`config.mk`:
```
export PLATFORM = asap7
export DESIGN_NAME = ps2_kbd_rx_fifo_flat
export DESIGN_NICKNAME = d
export VERILOG_FILES = /design/src/rtl/ps2_kbd_rx_fifo_pkg.sv /design/src/rtl/ps2_kbd_rx_fifo_if.sv /design/src/rtl/ps2_sync_fifo.sv /design/src/rtl/ps2_kbd_rx_fifo.sv /design/src/flat_wrapper.sv
export SDC_FILE = /design/constraint.sdc
export NUM_CORES = 1
export LEC_CHECK = 0
export ABC_AREA = 1
export BUFFER_PORTS_ARGS = -buffer_cell BUFx2_ASAP7_75t_R
export CAP_MARGIN = 15
export CORE_MARGIN = 2
export CORE_UTILIZATION = 55
export CORNER = TC
export CTS_CLUSTER_SIZE = 40
export DETAILED_ROUTE_END_ITERATION = 8
export HOLD_SLACK_MARGIN = 8.0
export PLACE_DENSITY_LB_ADDON = 0.15
export SETUP_SLACK_MARGIN = 2.0
export SYNTH_ARGS = -nofsm -noshare
export SYNTH_HDL_FRONTEND = slang
export SYNTH_SLANG_ARGS = --single-unit
```
`constraint.sdc`:
```
# times in ps, capacitances in fF
create_clock -name CLK -period 952 [get_ports CLK]
set_clock_uncertainty 15 [all_clocks]
set_input_delay 190.4 -clock CLK [delete_from_list [all_inputs] [get_ports CLK]]
set_output_delay 190.4 -clock CLK [all_outputs]
set_load 10 [all_outputs]
```
`src/rtl/ps2_kbd_rx_fifo_pkg.sv`:
```
// Shared types and constants for the PS/2 keyboard receiver.
// Holds the receive FSM states, the STATUS bit positions and the register selects.
package flounder_ps2_pkg;

  typedef enum logic [1:0] {
    IDLE   = 2'd0,
    DATA   = 2'd1,
    PARITY = 2'd2,
    STOP   = 2'd3
  } rx_state_e;

  localparam int STAT_NE   = 0;
  localparam int STAT_FULL = 1;
  localparam int STAT_OVR  = 2;
  localparam int STAT_PERR = 3;
  localparam int STAT_FERR = 4;

  localparam logic REG_DATA   = 1'b0;
  localparam logic REG_STATUS = 1'b1;

endpackage

```
`src/rtl/ps2_kbd_rx_fifo_if.sv`:
```
// CPU-side register bus of the PS/2 receiver (Z180 I/O space behind the CPLD decode).
// Access: CS high with R low drives D_OUT (D_OE high); the R rising edge while CS is
// high completes the access, popping DATA or clearing the sticky STATUS flags.
interface ps2_kbd_rx_fifo_if;
  logic       CS;
  logic       R;
  logic       A0;
  logic [7:0] D_OUT;
  logic       D_OE;
  logic       IRQ;

  modport master (output CS, R, A0, input D_OUT, D_OE, IRQ);
  modport slave  (input CS, R, A0, output D_OUT, D_OE, IRQ);
endinterface

```
`src/rtl/ps2_sync_fifo.sv`:
```
// Synchronous FIFO with wrap-bit pointers and registered empty/full flags.
// A pop on a full FIFO frees the slot for a push in the same cycle.
module ps2_sync_fifo #(
  parameter int DEPTH = 8,
  parameter int WIDTH = 8
) (
  input  logic             CLK,
  input  logic             RST,
  input  logic             push,
  input  logic             pop,
  input  logic [WIDTH-1:0] wdata,
  output logic [WIDTH-1:0] rdata,
  output logic             empty,
  output logic             full
);
  localparam int AW = $clog2(DEPTH);

  logic [WIDTH-1:0] mem [DEPTH];
  logic [AW:0]      wptr, rptr, wptr_n, rptr_n;
  logic             do_push, do_pop;

  assign do_pop  = pop && !empty;
  assign do_push = push && (!full || do_pop);
  assign wptr_n  = wptr + {{AW{1'b0}}, do_push};
  assign rptr_n  = rptr + {{AW{1'b0}}, do_pop};

  always_ff @(posedge CLK or negedge RST) begin
    if (!RST) begin
      wptr  <= '0;
      rptr  <= '0;
      empty <= 1'b1;
      full  <= 1'b0;
    end else begin
      wptr  <= wptr_n;
      rptr  <= rptr_n;
      empty <= (wptr_n == rptr_n);
      full  <= (wptr_n[AW-1:0] == rptr_n[AW-1:0]) && (wptr_n[AW] != rptr_n[AW]);
    end
  end

  always_ff @(posedge CLK) begin
    if (do_push) mem[wptr[AW-1:0]] <= wdata;
  end

  assign rdata = mem[rptr[AW-1:0]];

endmodule

```
`src/rtl/ps2_kbd_rx_fifo.sv`:
```
// PS/2 keyboard receiver: synchronised, glitch-filtered clock, framed receive FSM,
// scan-code FIFO and DATA/STATUS register pair with a not-empty interrupt.
module ps2_kbd_rx_fifo
  import flounder_ps2_pkg::*;
#(
  parameter int FIFO_DEPTH     = 8,
  parameter int SYNC_STAGES    = 2,
  parameter int FILTER_LEN     = 4,
  parameter int TIMEOUT_CYCLES = 36864
) (
  input  logic                 CLK,
  input  logic                 RST,
  input  logic                 KB_CLK,
  input  logic                 KB_DATA,
  ps2_kbd_rx_fifo_if.slave     bus,
  output rx_state_e            dbg_state
);
  localparam int FW = $clog2(FILTER_LEN + 1);
  localparam int TW = $clog2(TIMEOUT_CYCLES + 1);

  logic [SYNC_STAGES-1:0] clk_sync, dat_sync;
  logic [FW-1:0]          filt_cnt;
  logic                   clk_f, sample, data_s;
  rx_state_e              state;
  logic [7:0]             shreg;
  logic [2:0]             bit_cnt;
  logic                   par_bit;
  logic [TW-1:0]          to_cnt;
  logic                   perr_q, ferr_q, ovr_q, r_q;
  logic                   rd_rise, pop, status_clr, par_ok, push, ovr_evt, timeout;
  logic [7:0]             fifo_rdata, status;
  logic                   fifo_empty, fifo_full;

  // Idle-high reset values keep the line from looking like a start bit.
  always_ff @(posedge CLK or negedge RST) begin
    if (!RST) begin
      clk_sync <= '1;
      dat_sync <= '1;
      filt_cnt <= '0;
      clk_f    <= 1'b1;
      sample   <= 1'b0;
      data_s   <= 1'b1;
    end else begin
      clk_sync <= {clk_sync[SYNC_STAGES-2:0], KB_CLK};
      dat_sync <= {dat_sync[SYNC_STAGES-2:0], KB_DATA};
      sample   <= 1'b0;
      if (clk_sync[SYNC_STAGES-1] == clk_f) begin
        filt_cnt <= '0;
      end else if (filt_cnt == FW'(FILTER_LEN - 1)) begin
        filt_cnt <= '0;
        clk_f    <= clk_sync[SYNC_STAGES-1];
        sample   <= clk_f;
        if (clk_f) data_s <= dat_sync[SYNC_STAGES-1];
      end else begin
        filt_cnt <= filt_cnt + 1'b1;
      end
    end
  end

  assign rd_rise    = bus.CS && bus.R && !r_q;
  assign pop        = rd_rise && (bus.A0 == REG_DATA);
  assign status_clr = rd_rise && (bus.A0 == REG_STATUS);
  assign par_ok     = ^{shreg, par_bit};
  assign push       = sample && (state == STOP) && data_s && par_ok;
  assign ovr_evt    = push && fifo_full && !(pop && !fifo_empty);
  assign timeout    = (state != IDLE) && !sample && (to_cnt == TW'(TIMEOUT_CYCLES - 1));

  always_ff @(posedge CLK or negedge RST) begin
    if (!RST) begin
      state   <= IDLE;
      shreg   <= '0;
      bit_cnt <= '0;
      par_bit <= 1'b0;
      to_cnt  <= '0;
      perr_q  <= 1'b0;
      ferr_q  <= 1'b0;
      ovr_q   <= 1'b0;
      r_q     <= 1'b1;
    end else begin
      r_q <= bus.R;
      if (state == IDLE || sample) to_cnt <= '0;
      else                         to_cnt <= to_cnt + 1'b1;
      // Clear first so a sticky event in the same cycle wins.
      if (status_clr) begin
        ovr_q  <= 1'b0;
        perr_q <= 1'b0;
        ferr_q <= 1'b0;
      end
      if (ovr_evt) ovr_q <= 1'b1;
      if (timeout) begin
        state  <= IDLE;
        ferr_q <= 1'b1;
      end else if (sample) begin
        case (state)
          IDLE: begin
            if (data_s) ferr_q <= 1'b1;
            else begin
              state   <= DATA;
              bit_cnt <= '0;
            end
          end
          DATA: begin
            shreg[bit_cnt] <= data_s;
            bit_cnt        <= bit_cnt + 1'b1;
            if (bit_cnt == 3'd7) state <= PARITY;
          end
          PARITY: begin
            par_bit <= data_s;
            state   <= STOP;
          end
          STOP: begin
            state <= IDLE;
            if (!data_s) ferr_q <= 1'b1;
            if (!par_ok) perr_q <= 1'b1;
          end
          default: state <= IDLE;
        endcase
      end
    end
  end

  ps2_sync_fifo #(.DEPTH(FIFO_DEPTH), .WIDTH(8)) u_fifo (
    .CLK   (CLK),
    .RST   (RST),
    .push  (push),
    .pop   (pop),
    .wdata (shreg),
    .rdata (fifo_rdata),
    .empty (fifo_empty),
    .full  (fifo_full)
  );

  always_comb begin
    status            = '0;
    status[STAT_NE]   = !fifo_empty;
    status[STAT_FULL] = fifo_full;
    status[STAT_OVR]  = ovr_q;
    status[STAT_PERR] = perr_q;
    status[STAT_FERR] = ferr_q;
  end

  assign bus.D_OE = bus.CS && !bus.R;
  assign bus.IRQ  = !fifo_empty;
  assign dbg_state = state;

  always_comb begin
    bus.D_OUT = 8'h00;
    if (bus.D_OE) begin
      if (bus.A0 == REG_STATUS) bus.D_OUT = status;
      else if (!fifo_empty)     bus.D_OUT = fifo_rdata;
    end
  end

endmodule

```
`src/flat_wrapper.sv`:
```
// flat-port wrapper written by rule: the top's interface ports become plain ports
module ps2_kbd_rx_fifo_flat import flounder_ps2_pkg::*;
#(
  parameter int FIFO_DEPTH     = 8,
  parameter int SYNC_STAGES    = 2,
  parameter int FILTER_LEN     = 4,
  parameter int TIMEOUT_CYCLES = 36864
)
  (CLK, RST, KB_CLK, KB_DATA, dbg_state, bus_CS, bus_R, bus_A0, bus_D_OUT, bus_D_OE, bus_IRQ);
  ps2_kbd_rx_fifo_if bus_i ();
  input  logic CLK;
  input  logic RST;
  input  logic KB_CLK;
  input  logic KB_DATA;
  output rx_state_e dbg_state;
  input wire logic [$bits(bus_i.CS)-1:0] bus_CS;
  input wire logic [$bits(bus_i.R)-1:0] bus_R;
  input wire logic [$bits(bus_i.A0)-1:0] bus_A0;
  output wire logic [$bits(bus_i.D_OUT)-1:0] bus_D_OUT;
  output wire logic [$bits(bus_i.D_OE)-1:0] bus_D_OE;
  output wire logic [$bits(bus_i.IRQ)-1:0] bus_IRQ;
  assign bus_i.CS = bus_CS;
  assign bus_i.R = bus_R;
  assign bus_i.A0 = bus_A0;
  assign bus_D_OUT = bus_i.D_OUT;
  assign bus_D_OE = bus_i.D_OE;
  assign bus_IRQ = bus_i.IRQ;
  ps2_kbd_rx_fifo #(.FIFO_DEPTH(FIFO_DEPTH), .SYNC_STAGES(SYNC_STAGES), .FILTER_LEN(FILTER_LEN), .TIMEOUT_CYCLES(TIMEOUT_CYCLES)) u_core (.CLK(CLK), .RST(RST), .KB_CLK(KB_CLK), .KB_DATA(KB_DATA), .bus(bus_i), .dbg_state(dbg_state));
endmodule
```
`asap7_excerpts/config.mk`:
```
# Excerpt of asap7/config.mk
# A value set with ?= is a default, which the design's own settings replace.
export DONT_USE_CELLS          = *x1p*_ASAP7* *xp*_ASAP7*
export DONT_USE_CELLS          += SDF* ICG*
export IO_PLACER_H             ?= M4
export IO_PLACER_V             ?= M5
export PLACE_DENSITY ?= 0.60
export MIN_ROUTING_LAYER       ?= M2
export MIN_CLK_ROUTING_LAYER   ?= M4
export MAX_ROUTING_LAYER       ?= M7
```
`asap7_excerpts/tech.lef`:
```
# Excerpt of asap7/lef/asap7_tech_1x_201209.lef
LAYER M1
  TYPE ROUTING ;
  DIRECTION VERTICAL ;
  PITCH 0.036 ;
  WIDTH 0.018 ;
END M1
LAYER M2
  TYPE ROUTING ;
  DIRECTION HORIZONTAL ;
  WIDTH 0.018 ;
  PITCH 0.045 0.036 ;
END M2
LAYER M3
  TYPE ROUTING ;
  DIRECTION VERTICAL ;
  PITCH 0.036 ;
  WIDTH 0.018 ;
END M3
LAYER M4
  TYPE ROUTING ;
  DIRECTION HORIZONTAL ;
  PITCH 0.048 ;
  WIDTH 0.024 ;
END M4
LAYER M5
  TYPE ROUTING ;
  DIRECTION VERTICAL ;
  PITCH 0.048 ;
  WIDTH 0.024 ;
END M5
LAYER M6
  TYPE ROUTING ;
  DIRECTION HORIZONTAL ;
  PITCH 0.064 ;
  WIDTH 0.032 ;
END M6
LAYER M7
  TYPE ROUTING ;
  DIRECTION VERTICAL ;
  PITCH 0.064 ;
  WIDTH 0.032 ;
  TYPE ROUTING ;
  DIRECTION VERTICAL ;
END M7
# Excerpt of asap7/lef/asap7sc7p5t_28_R_1x_220121a.lef
SITE asap7sc7p5t
  CLASS CORE ;
  SIZE 0.054 BY 0.270 ;
END asap7sc7p5t
```
`asap7_excerpts/setRC.tcl`:
```
# Excerpt of asap7/setRC.tcl
# kohm/um and fF/um, for estimates until the routed wires are extracted.
set_layer_rc -layer M2 -resistance 4.62311E-02 -capacitance 1.84542E-01
set_layer_rc -layer M3 -resistance 3.63251E-02 -capacitance 1.53955E-01
set_layer_rc -layer M4 -resistance 2.03083E-02 -capacitance 1.89434E-01
set_layer_rc -layer M5 -resistance 1.93005E-02 -capacitance 1.71593E-01
set_layer_rc -layer M6 -resistance 1.18619E-02 -capacitance 1.76146E-01
set_layer_rc -layer M7 -resistance 1.25311E-02 -capacitance 1.47030E-01
set_wire_rc -signal -resistance 3.23151E-02 -capacitance 1.73323E-01
set_wire_rc -clock -resistance 5.13971E-02 -capacitance 1.44549E-01
```
`asap7_excerpts/cells.lib`:
```
/* Excerpt of the cell library that the flow read, with its values unchanged. Cells: for some kinds
   of gate, the type with the most total area after synthesis of run 1. Some cells of the worst
   setup path after layout of run 1 are included. Some of that path's arcs have their delay table,
   in full. The other tables are samples, cut to their first index points. All files have the units
   and conditions of the first. Other cells, attributes and tables are omitted. */
/* asap7/lib/NLDM/asap7sc7p5t_AO_RVT_TT_nldm_211120.lib.gz */
library (asap7sc7p5t_AO_RVT_TT_nldm_211120) {
  delay_model : table_lookup;
  capacitive_load_unit (1,ff);
  leakage_power_unit : "1pW";
  time_unit : "1ps";
  voltage_unit : "1V";
  input_threshold_pct_fall : 50;
  input_threshold_pct_rise : 50;
  nom_temperature : 25;
  nom_voltage : 0.7;
  output_threshold_pct_fall : 50;
  output_threshold_pct_rise : 50;
  slew_lower_threshold_pct_fall : 10;
  slew_lower_threshold_pct_rise : 10;
  slew_upper_threshold_pct_fall : 90;
  slew_upper_threshold_pct_rise : 90;
  operating_conditions (PVT_0P7V_25C) {
    process : 1;
    temperature : 25;
    voltage : 0.7;
  }
  power_lut_template (power_template_7x7_x1) {
    variable_1 : input_transition_time;
    variable_2 : total_output_net_capacitance;
  }
  cell (AO21x1_ASAP7_75t_R) {
    area : 0.08748;
    leakage_power () {
      value : 121.333;
    }
    pin (Y) {
      direction : output;
      function : "(A1 * A2) + (B)";
      max_capacitance : 46.08;
      internal_power () {
        related_pin : "B";
        when : "(!A1 * !A2)";
        rise_power (power_template_7x7_x1) {
          index_1 ("5, 10");
          index_2 ("0.72, 1.44");
          values ( \
            "0.101072, 0.105126", \
            "0.096912, 0.100737" \
          );
        }
      }
    }
    pin (A1) {
      direction : input;
      capacitance : 0.556025;
    }
    pin (A2) {
      direction : input;
      capacitance : 0.57002;
    }
    pin (B) {
      direction : input;
      capacitance : 0.570737;
    }
  }
}
/* asap7/lib/NLDM/asap7sc7p5t_OA_RVT_TT_nldm_211120.lib.gz */
library (asap7sc7p5t_OA_RVT_TT_nldm_211120) {
  lu_table_template (delay_template_7x7_x1) {
    variable_1 : input_net_transition;
    variable_2 : total_output_net_capacitance;
  }
  cell (OA21x2_ASAP7_75t_R) {
    area : 0.10206;
    pin (Y) {
      direction : output;
      function : "(A1 * B) + (A2 * B)";
      max_capacitance : 92.16;
      timing () {
        related_pin : "A1";
        timing_sense : positive_unate;
        timing_type : combinational;
        cell_rise (delay_template_7x7_x1) {
          index_1 ("5, 10, 20, 40, 80, 160, 320");
          index_2 ("1.44, 2.88, 5.76, 11.52, 23.04, 46.08, 92.16");
          values ( \
            "21.0349, 24.7127, 31.0961, 42.888, 65.8592, 111.526, 202.702", \
            "22.5516, 26.2269, 32.6024, 44.4034, 67.3865, 113.053, 204.213", \
            "25.8528, 29.4723, 35.859, 47.6353, 70.6087, 116.278, 207.46", \
            "31.4207, 35.1185, 41.488, 53.3278, 76.3307, 122.024, 213.208", \
            "39.0918, 42.889, 49.3248, 61.2205, 84.3366, 130.022, 221.215", \
            "49.5126, 53.5061, 60.0619, 71.9549, 95.0135, 140.977, 232.102", \
            "62.9081, 67.4055, 74.4146, 86.3333, 109.276, 155.125, 246.276" \
          );
        }
      }
    }
    pin (A1) {
      direction : input;
      capacitance : 0.554684;
    }
    pin (A2) {
      direction : input;
      capacitance : 0.584891;
    }
    pin (B) {
      direction : input;
      capacitance : 0.572654;
    }
  }
}
/* asap7/lib/NLDM/asap7sc7p5t_SEQ_RVT_TT_nldm_220123.lib */
library (asap7sc7p5t_SEQ_RVT_TT_nldm_220123) {
  lu_table_template (delay_template_7x7) {
    variable_1 : input_net_transition;
    variable_2 : total_output_net_capacitance;
  }
  power_lut_template (passive_power_template_7x1) {
    variable_1 : input_transition_time;
  }
  cell (DFFASRHQNx1_ASAP7_75t_R) {
    area : 0.37908;
    leakage_power () {
      value : 288.555;
    }
    pin (QN) {
      direction : output;
      function : "IQN";
      max_capacitance : 46.08;
      timing () {
        related_pin : "CLK";
        timing_sense : non_unate;
        timing_type : rising_edge;
        cell_rise (delay_template_7x7) {
          index_1 ("5, 10, 20, 40, 80, 160, 320");
          index_2 ("0.72, 1.44, 2.88, 5.76, 11.52, 23.04, 46.08");
          values ( \
            "51.286, 56.4726, 65.0016, 79.1087, 103.387, 149.391, 240.437", \
            "53.0107, 58.1956, 66.7304, 80.8384, 105.117, 151.12, 242.151", \
            "56.3661, 61.5683, 70.0939, 84.197, 108.496, 154.343, 245.679", \
            "61.9452, 67.1315, 75.668, 89.7751, 114.05, 160.054, 251.087", \
            "69.8395, 75.034, 83.5705, 97.6775, 121.97, 167.944, 259.157", \
            "80.5917, 85.7686, 94.3048, 108.414, 132.658, 178.637, 269.669", \
            "94.6007, 99.7828, 108.309, 122.414, 146.703, 192.672, 283.54" \
          );
        }
      }
    }
    pin (CLK) {
      direction : input;
      capacitance : 0.462899;
      internal_power () {
        when : "(!D * !RESETN * !SETN * !QN)";
        rise_power (passive_power_template_7x1) {
          index_1 ("5, 10");
          values ( \
            "0.267014, 0.264108" \
          );
        }
      }
    }
    pin (D) {
      direction : input;
      capacitance : 0.561679;
    }
    pin (RESETN) {
      direction : input;
      capacitance : 0.73979;
    }
    pin (SETN) {
      direction : input;
      capacitance : 1.07945;
    }
    ff (IQN,IQNN) {
      clear : "!SETN";
      clocked_on : "CLK";
      next_state : "!D";
      preset : "!RESETN";
    }
  }
}
/* asap7/lib/NLDM/asap7sc7p5t_SIMPLE_RVT_TT_nldm_211120.lib.gz */
library (asap7sc7p5t_SIMPLE_RVT_TT_nldm_211120) {
  cell (NOR2x1_ASAP7_75t_R) {
    area : 0.08748;
    leakage_power () {
      value : 82.0628;
    }
    pin (Y) {
      direction : output;
      function : "(!A * !B)";
      max_capacitance : 46.08;
    }
    pin (A) {
      direction : input;
      capacitance : 1.00136;
    }
    pin (B) {
      direction : input;
      capacitance : 1.01718;
    }
  }
}
```
The excerpt's cells in the synthesized netlist of run 1

Cells by type:

| library cell                  | number | area of all instances (µm²) |
|---|---|---|
| DFFASRHQNx1                   | 54     | 20.470 |
| AO21x1                        | 87     | 7.611 |
| NOR2x1                        | 86     | 7.523 |
| OA21x2                        | 54     | 5.511 |
| types not in the excerpt (33) | 362    | 46.510 |
| total                         | 643    | 87.626 |

Slew, load and delay along the final worst setup path of run 1

Extracted parasitics: loads include the wires, and delays are computed at the effective capacitance, not at the whole load.

Path type: register to output
Clock arrival at the launching flip-flop: 81.9 ps

Arc by arc:

| library cell | arc       | edges        | input wire delay (ps) | input transition (ps) | load (fF) | cell delay (ps) |
|---|---|---|---|---|---|---|
| DFFASRHQNx1  | CLK -> QN | rise -> rise | 0.0                   | 13.2                  | 13.88     | 113.3 |
| INVx1        | A -> Y    | rise -> fall | 2.3                   | 138.9                 | 15.10     | 97.0 |
| AO21x1       | B -> Y    | fall -> fall | 3.7                   | 132.4                 | 0.67      | 40.8 |
| AO21x1       | B -> Y    | fall -> fall | 0.1                   | 12.1                  | 1.19      | 24.5 |
| NAND2x1      | A -> Y    | fall -> rise | 0.1                   | 15.2                  | 0.83      | 14.5 |
| OA21x2       | A1 -> Y   | rise -> rise | 0.1                   | 15.2                  | 0.69      | 22.4 |
| OA21x2       | B -> Y    | rise -> rise | 0.1                   | 11.2                  | 0.65      | 21.2 |
| BUFx2        | A -> Y    | rise -> rise | 0.1                   | 11.7                  | 10.31     | 36.8 |

Arrival time: 460.7 ps
Data required time: 746.6 ps
Path slack: 285.9 ps

==> run metrics, run 1 <==
reg2reg setup slack 463 ps; Detail Route M3 WL 773 um; RSZ-0062 raised after global routing false; largest net degree at the start of global routing 55; CTS clk-pin slew, worst paths 13 ps; Vias 5479; mapped cell area 87.6 sq um; first-pass GRT wire length 2.43 mm; Clock Latency Late Sink 83 ps; worst stage delay on the critical path 113 ps; wire per inst 1.87 um; final max-slew violation count 0; status complete, no violations; worst setup path startpoint u_core.u_fifo.rptr[1]; critical path arrival 461 ps; max_cap viols 0; Area growth syn-to-layout 9.90%; Die Ht 16.6 um; Reg2Reg Capture Point u_core.u_fifo.empty; wl on M2 598 um; Hold Crit Class reg2reg; maximum buffer depth of the clock tree 2; chip width 16.6 um; Post-CTS Setup Bufs 0; adder-cell share of the synthesized area 0%; Reg area 39.1 sq um; Hold-fix buffers, CTS 0; fillers 809; Total Wirelength 1.51 mm; DR vias/cell 6.78; Core ar. 156 sq um; Syn Area/Cell 0.136 sq um; number of synthesized register bits 118; Tmin final 666 ps; crit-path cells INVx1, AO21x1, AO21x1, NAND2x1, OA21x2, OA21x2, BUFx2; delay-heaviest family, CP buffers and inverters; Peak VDD IR 1.44 mV; post-route ant nets 0; crit path max-delay cell type DFFASRHQNx1; Num Clock Sinks 118; GP Congestion 0.558; largest family of logic cells by synthesized area simple AND/OR/NAND/NOR gates; PD cells 5030 nW/um^2; M4 WL 104 um; cts repair resizes 0; Leakage 79.0 nW; WP buf/inv 2; # IOs 19; TritonCTS Buffers 17; First-pass DRT Iterations 4; Fmax 1500 MHz; nature of the critical path endpoint output pin; Primary FF master, synth DFFHQNx1; crit-path max FO 17; total power 485 uW; XOR/XNOR Fraction of Synth Area 3.16%; DRC 0; critical path class reg2out; Rel. slew slack 30.5%; Global Route Usage Sum 6.71%; Fin Setup TNS 0 ps; WP data required 747 ps; vias in the first global route 5111; FFs w/ async S/R, synth 45.8%; sequential area share after synthesis 44.7%; Ys Warns 1; Simple-Gate Fraction of Synth Area 25.1%; area of the multi-input gates 42.5 sq um; # diodes 0; CTS tree built; IO buf count 18; FP Rows 46; Final Hold Vio Count 0; Post-Synthesis Cells 643; gr ovfl total 0; RR Startpoint u_core.shreg[1]; share of layout cells above drive strength 1 21.2%; CP Launch Type register; H-Tree Depth 4; Final Cycle Share 70.0%; root buffer cell BUFx4; hpwl dp 1.02 mm; Worst-Margin Slew 222 ps; Initial Util 56.3%; R2R depth 11; Netlist cell types 37; Initial DRC Count 120; Worst Setup EP bus_D_OUT[5]; nets@finish 710; Final Setup Violations 0; worst hold slack 28.8 ps; Die Area 276 sq um; Compound-Gate Fraction of Synth Area 20.2%; CP Depth 7
how the worst min path moves through the flow:
| stage | start | endpoint | slack (ps) | depth (start not counted) |
|---|---|---|---|---|
| CTS | u_core.dat_sync[0] | u_core.dat_sync[1] | 29 | 1 |
| finish | u_core.dat_sync[0] | u_core.dat_sync[1] | 29 | 1 |
| floorplan | u_core.clk_sync[0] | u_core.clk_sync[1] | 32 | 1 |
| global placement | u_core.clk_sync[0] | u_core.clk_sync[1] | 32 | 1 |
| detailed placement | u_core.clk_sync[0] | u_core.clk_sync[1] | 33 | 1 |
| global route | u_core.dat_sync[0] | u_core.dat_sync[1] | 30 | 1 |
layout make-up:
type                       count  share of cell area (%)
clock buffer                  29                    5.56
clock inverter                 3                   0.242
inverter                      57                    2.66
multi-input combinational    435                    44.1
sequential                   118                    40.6
tap                           92                    2.79
tie                           54                    2.45
timing repair buffer          20                    1.54
kinds of logic after synthesis:
logic type,after synthesis
XOR/XNOR,17
AO/OA/AOI/OAI,180
flip-flops,118
buffers and inverters,89
AND/OR/NAND/NOR,238
other,1
cell usage in the layout, fill, tap and decap left out, types with 13 or more instances in the layout:
cell type,n
AND2x2,14
AND3x1,30
AO21x1,87
AOI21x1,13
BUFx10,23
BUFx2,20
DFFASRHQNx1,54
DFFHQNx1,64
INVx1,53
NAND2x1,84
NOR2x1,86
OA21x2,54
TIEHIx1,54
Yosys cell counts, types with 3 or more instances:
library cell | count | share of area (%)
OA21x2 | 54 | 6.3
AOI21x1 | 13 | 1.7
OAI21x1 | 10 | 1.3
NAND2x1 | 84 | 8.4
BUFx4f | 4 | 0.53
INVx1 | 53 | 2.6
BUFx6f | 9 | 1.5
XNOR2x2 | 4 | 0.73
OR2x2 | 3 | 0.30
NAND3x1 | 6 | 1.1
BUFx3 | 3 | 0.30
DFFASRHQNx1 | 54 | 23
NOR2x1 | 86 | 8.6
DFFHQNx1 | 64 | 21
BUFx2 | 15 | 1.2
XOR2x2 | 10 | 1.8
NAND2x2 | 3 | 0.50
AO21x2 | 4 | 0.47
OR3x1 | 6 | 0.60
XOR2x1 | 3 | 0.60
INVx2 | 3 | 0.20
AND3x1 | 30 | 3.0
AO21x1 | 87 | 8.7
AND2x2 | 14 | 1.4
AO32x1 | 9 | 1.2
worst reg2reg max path, delay by kind of cell, from the launching register on:
kind            cells  stage delay, ps
compound gates      2              51
xor+xnor            2              94
flops               1              93
simple gates        7             216
flip-flops by register name (all words and copies together) (netlist names), 2 cells and up:
signal / count
u_core.u_fifo.mem: 64
u_core.to_cnt: 16
u_core.shreg: 8
u_core.u_fifo.rptr: 4
u_core.u_fifo.wptr: 4
u_core.bit_cnt: 3
u_core.filt_cnt: 3
u_core.clk_sync: 2
u_core.dat_sync: 2
u_core.dbg_state: 2
routing by layer:
metal  share of wire (%)  GRT usage [%]
M3                    51           14.0
M4                   6.9           2.32
M5                   2.3           1.90
M7                     0              0
M2                    40           14.4
M6                     0              0
stage by stage:
step                worst slack (ps)  util [%]  instance area [sq um]  cells
finish                           286      61.9                   96.3    808
global route                     275      61.9                   96.3    808
CTS                              289      61.9                   96.3    808
detailed placement               374      58.3                   90.7    776
global placement                 376      58.3                   90.7    776
floorplan                        393         -                   89.9    696
power breakdown:
group	switching (mW)	internal (mW)	leakage [nW]
Clock	0.0597	0.114	8.08
Combinational	0.0892	0.0623	49.0
Sequential	0.0166	0.143	21.9
Power figures use the tool's default switching activity.
==> inputs of run 2 (changes only) <==
- clock period: 952 -> 680 ps (I/O delays scaled with it)
==> run 2 against run 1 <==
Global-route usage hardly changed. Count of clock-buffer cells in the layout is 6 lower. Critical path type unchanged. Via count hardly changed. Critical endpoint is now bus_D_OUT[1]. Sequential power is 40% higher. Critical path depth is 1 higher. Final area is 0.44% lower. Sequential cell count stayed put.
==> run metrics, run 2 (synthesis results as in run 1) <==
Vias 5480 (+0.018%); Initial Util 56.3% (unchanged); most common cell after layout, fill and taps aside AO21x1; share of layout cells above drive strength 1 21.2% (unchanged); M4 WL 99 um (-4.8%); Hold Crit Class reg2reg; maximum buffer depth of the clock tree 2 (unchanged); WP data required 529 ps (-218 ps); Hold-fix buffers, CTS 0 (unchanged); TritonCTS Buffers 17 (unchanged); R2R depth 11 (unchanged); DRC 0 (unchanged); vias in the first global route 5134 (+0.45%); PD cells 6890 nW/um^2 (+37%); first-pass GRT wire length 2.46 mm (+1.2%); final max-slew violation count 0 (unchanged); post-route ant nets 0 (unchanged); Detail Route M3 WL 752 um (-2.7%); root buffer cell BUFx4; Core ar. 156 sq um (unchanged); Area growth syn-to-layout 9.42%; max_cap viols 0 (unchanged); worst hold slack 31.8 ps (+2.96 ps); Fin Setup TNS 0 ps (unchanged); Reg2Reg Capture Point u_core.u_fifo.full; # diodes 0 (unchanged); Total Wirelength 1.50 mm (-0.60%); most frequent cells in the layout AO21x1, NOR2x1, NAND2x1, DFFHQNx1; Die Area 276 sq um (unchanged); Leakage 78.3 nW (-0.91%); Num Clock Sinks 118 (unchanged); Clock Latency Late Sink 84 ps (about the same); CTS tree built; fillers 804 (-0.62%); DR vias/cell 6.78 (about the same); FP Rows 46 (unchanged); Worst Hold Launch u_core.clk_sync[0]; H-Tree Depth 4 (unchanged); Rel. slew slack 46.1% (+16 points); wire per inst 1.86 um (-0.60%); Global Route Usage Sum 6.74% (+0.025 points); RSZ-0062 raised after global routing false; CP Launch Type register; total power 661 uW (+36%); Peak VDD IR 2.20 mV (+53%); Worst Hold Endpoint u_core.clk_sync[1]; Initial DRC Count 82 (-32%); cts repair resizes 0 (unchanged); Tmin final 595 ps; Post-CTS Setup Bufs 0 (unchanged); largest net degree at the start of global routing 43 (-22%); Die Ht 16.6 um (unchanged); IO buf count 18 (unchanged); post-layout util 61.6% (-0.27 points); gr ovfl total 0 (unchanged); critical path class reg2out; Final Cycle Share 87.5%; nets@finish 710 (unchanged); Final Hold Vio Count 0 (unchanged); status complete, no violations; wl on M2 632 um (+5.7%); CTS clk-pin slew, worst paths 14 ps (about the same); worst setup path startpoint u_core.u_fifo.rptr[0]; max FFs per register 64 (unchanged); crit-path max FO 42 (+25); reg2reg setup slack 200 ps (-263 ps); Fmax 1680 MHz; hold depth 1 (unchanged); GP Congestion 0.540 (-3.2%); critical path arrival 444 ps (-17 ps); # IOs 19 (unchanged); chip width 16.6 um (unchanged); Final Setup Violations 0 (unchanged); Worst-Margin Slew 172 ps (-50.1 ps); First-pass DRT Iterations 3 (-1); RR Startpoint u_core.shreg[2]; hpwl dp 1.06 mm (+4.4%); nature of the critical path endpoint output pin
[run 2: cell count changes in the layout (fill, tap and decap cells not counted)]
cell    delta
BUFx10     -4
INVx5      +2
INVx3      +2
BUFx4f     -2
BUFx2      -1
INVx4      +2
BUFx8      +1
[run 2: layer usage]
metal / global-route usage (%) / share of wire [%]
M2: 15.7 / 42
M3: 13.4 / 50
M4: 2.26 / 6.6
M5: 1.32 / 1.2
M6: 0 / 0
M7: 0 / 0
[run 2: metrics by stage]
step	setup slack, ps	instance area, sq um	cells
2_1_floorplan	230	89.9	696
3_3_place_gp	168	90.7	776
3_5_place_dp	165	90.7	776
4_1_cts	91.4	95.9	808
5_1_grt	72.8	95.9	808
6_report	85.0	95.9	808
[run 2: worst max-delay path by stage]
stage / to / slack [ps] / cells after the start
2_1_floorplan: bus_D_OUT[5] / 230 / 5
3_3_place_gp: u_core.u_fifo.mem[6][7] / 168 / 10
3_5_place_dp: u_core.u_fifo.mem[6][3] / 165 / 10
4_1_cts: bus_D_OUT[1] / 91 / 8
5_1_grt: bus_D_OUT[1] / 73 / 8
6_report: bus_D_OUT[1] / 85 / 8
[run 2: cell type report]
type,count,area [sq um],share of cell area (%)
inverter,57,2.57,2.68
multi-input combinational,435,42.5,44.3
sequential,118,39.1,40.8
timing repair buffer,20,1.49,1.55
tap,92,2.68,2.80
clock inverter,9,0.758,0.791
tie,54,2.36,2.46
clock buffer,23,4.40,4.59
[run 2: power breakdown]
group | switching [mW] | internal (mW) | total (mW)
clock network | 0.0897 | 0.138 | 0.228
logic | 0.124 | 0.0870 | 0.211
registers | 0.0226 | 0.199 | 0.222
total | 0.236 | 0.424 | 0.661
[run 2: critical path, cell delays in order, from the launching register on]
cell and delay (ps):
DFFASRHQNx1 55, BUFx3 47, INVx3 64, OA21x2 45, AO32x1 31, OA21x2 25
OA21x2 18, OA21x2 24, BUFx2 35
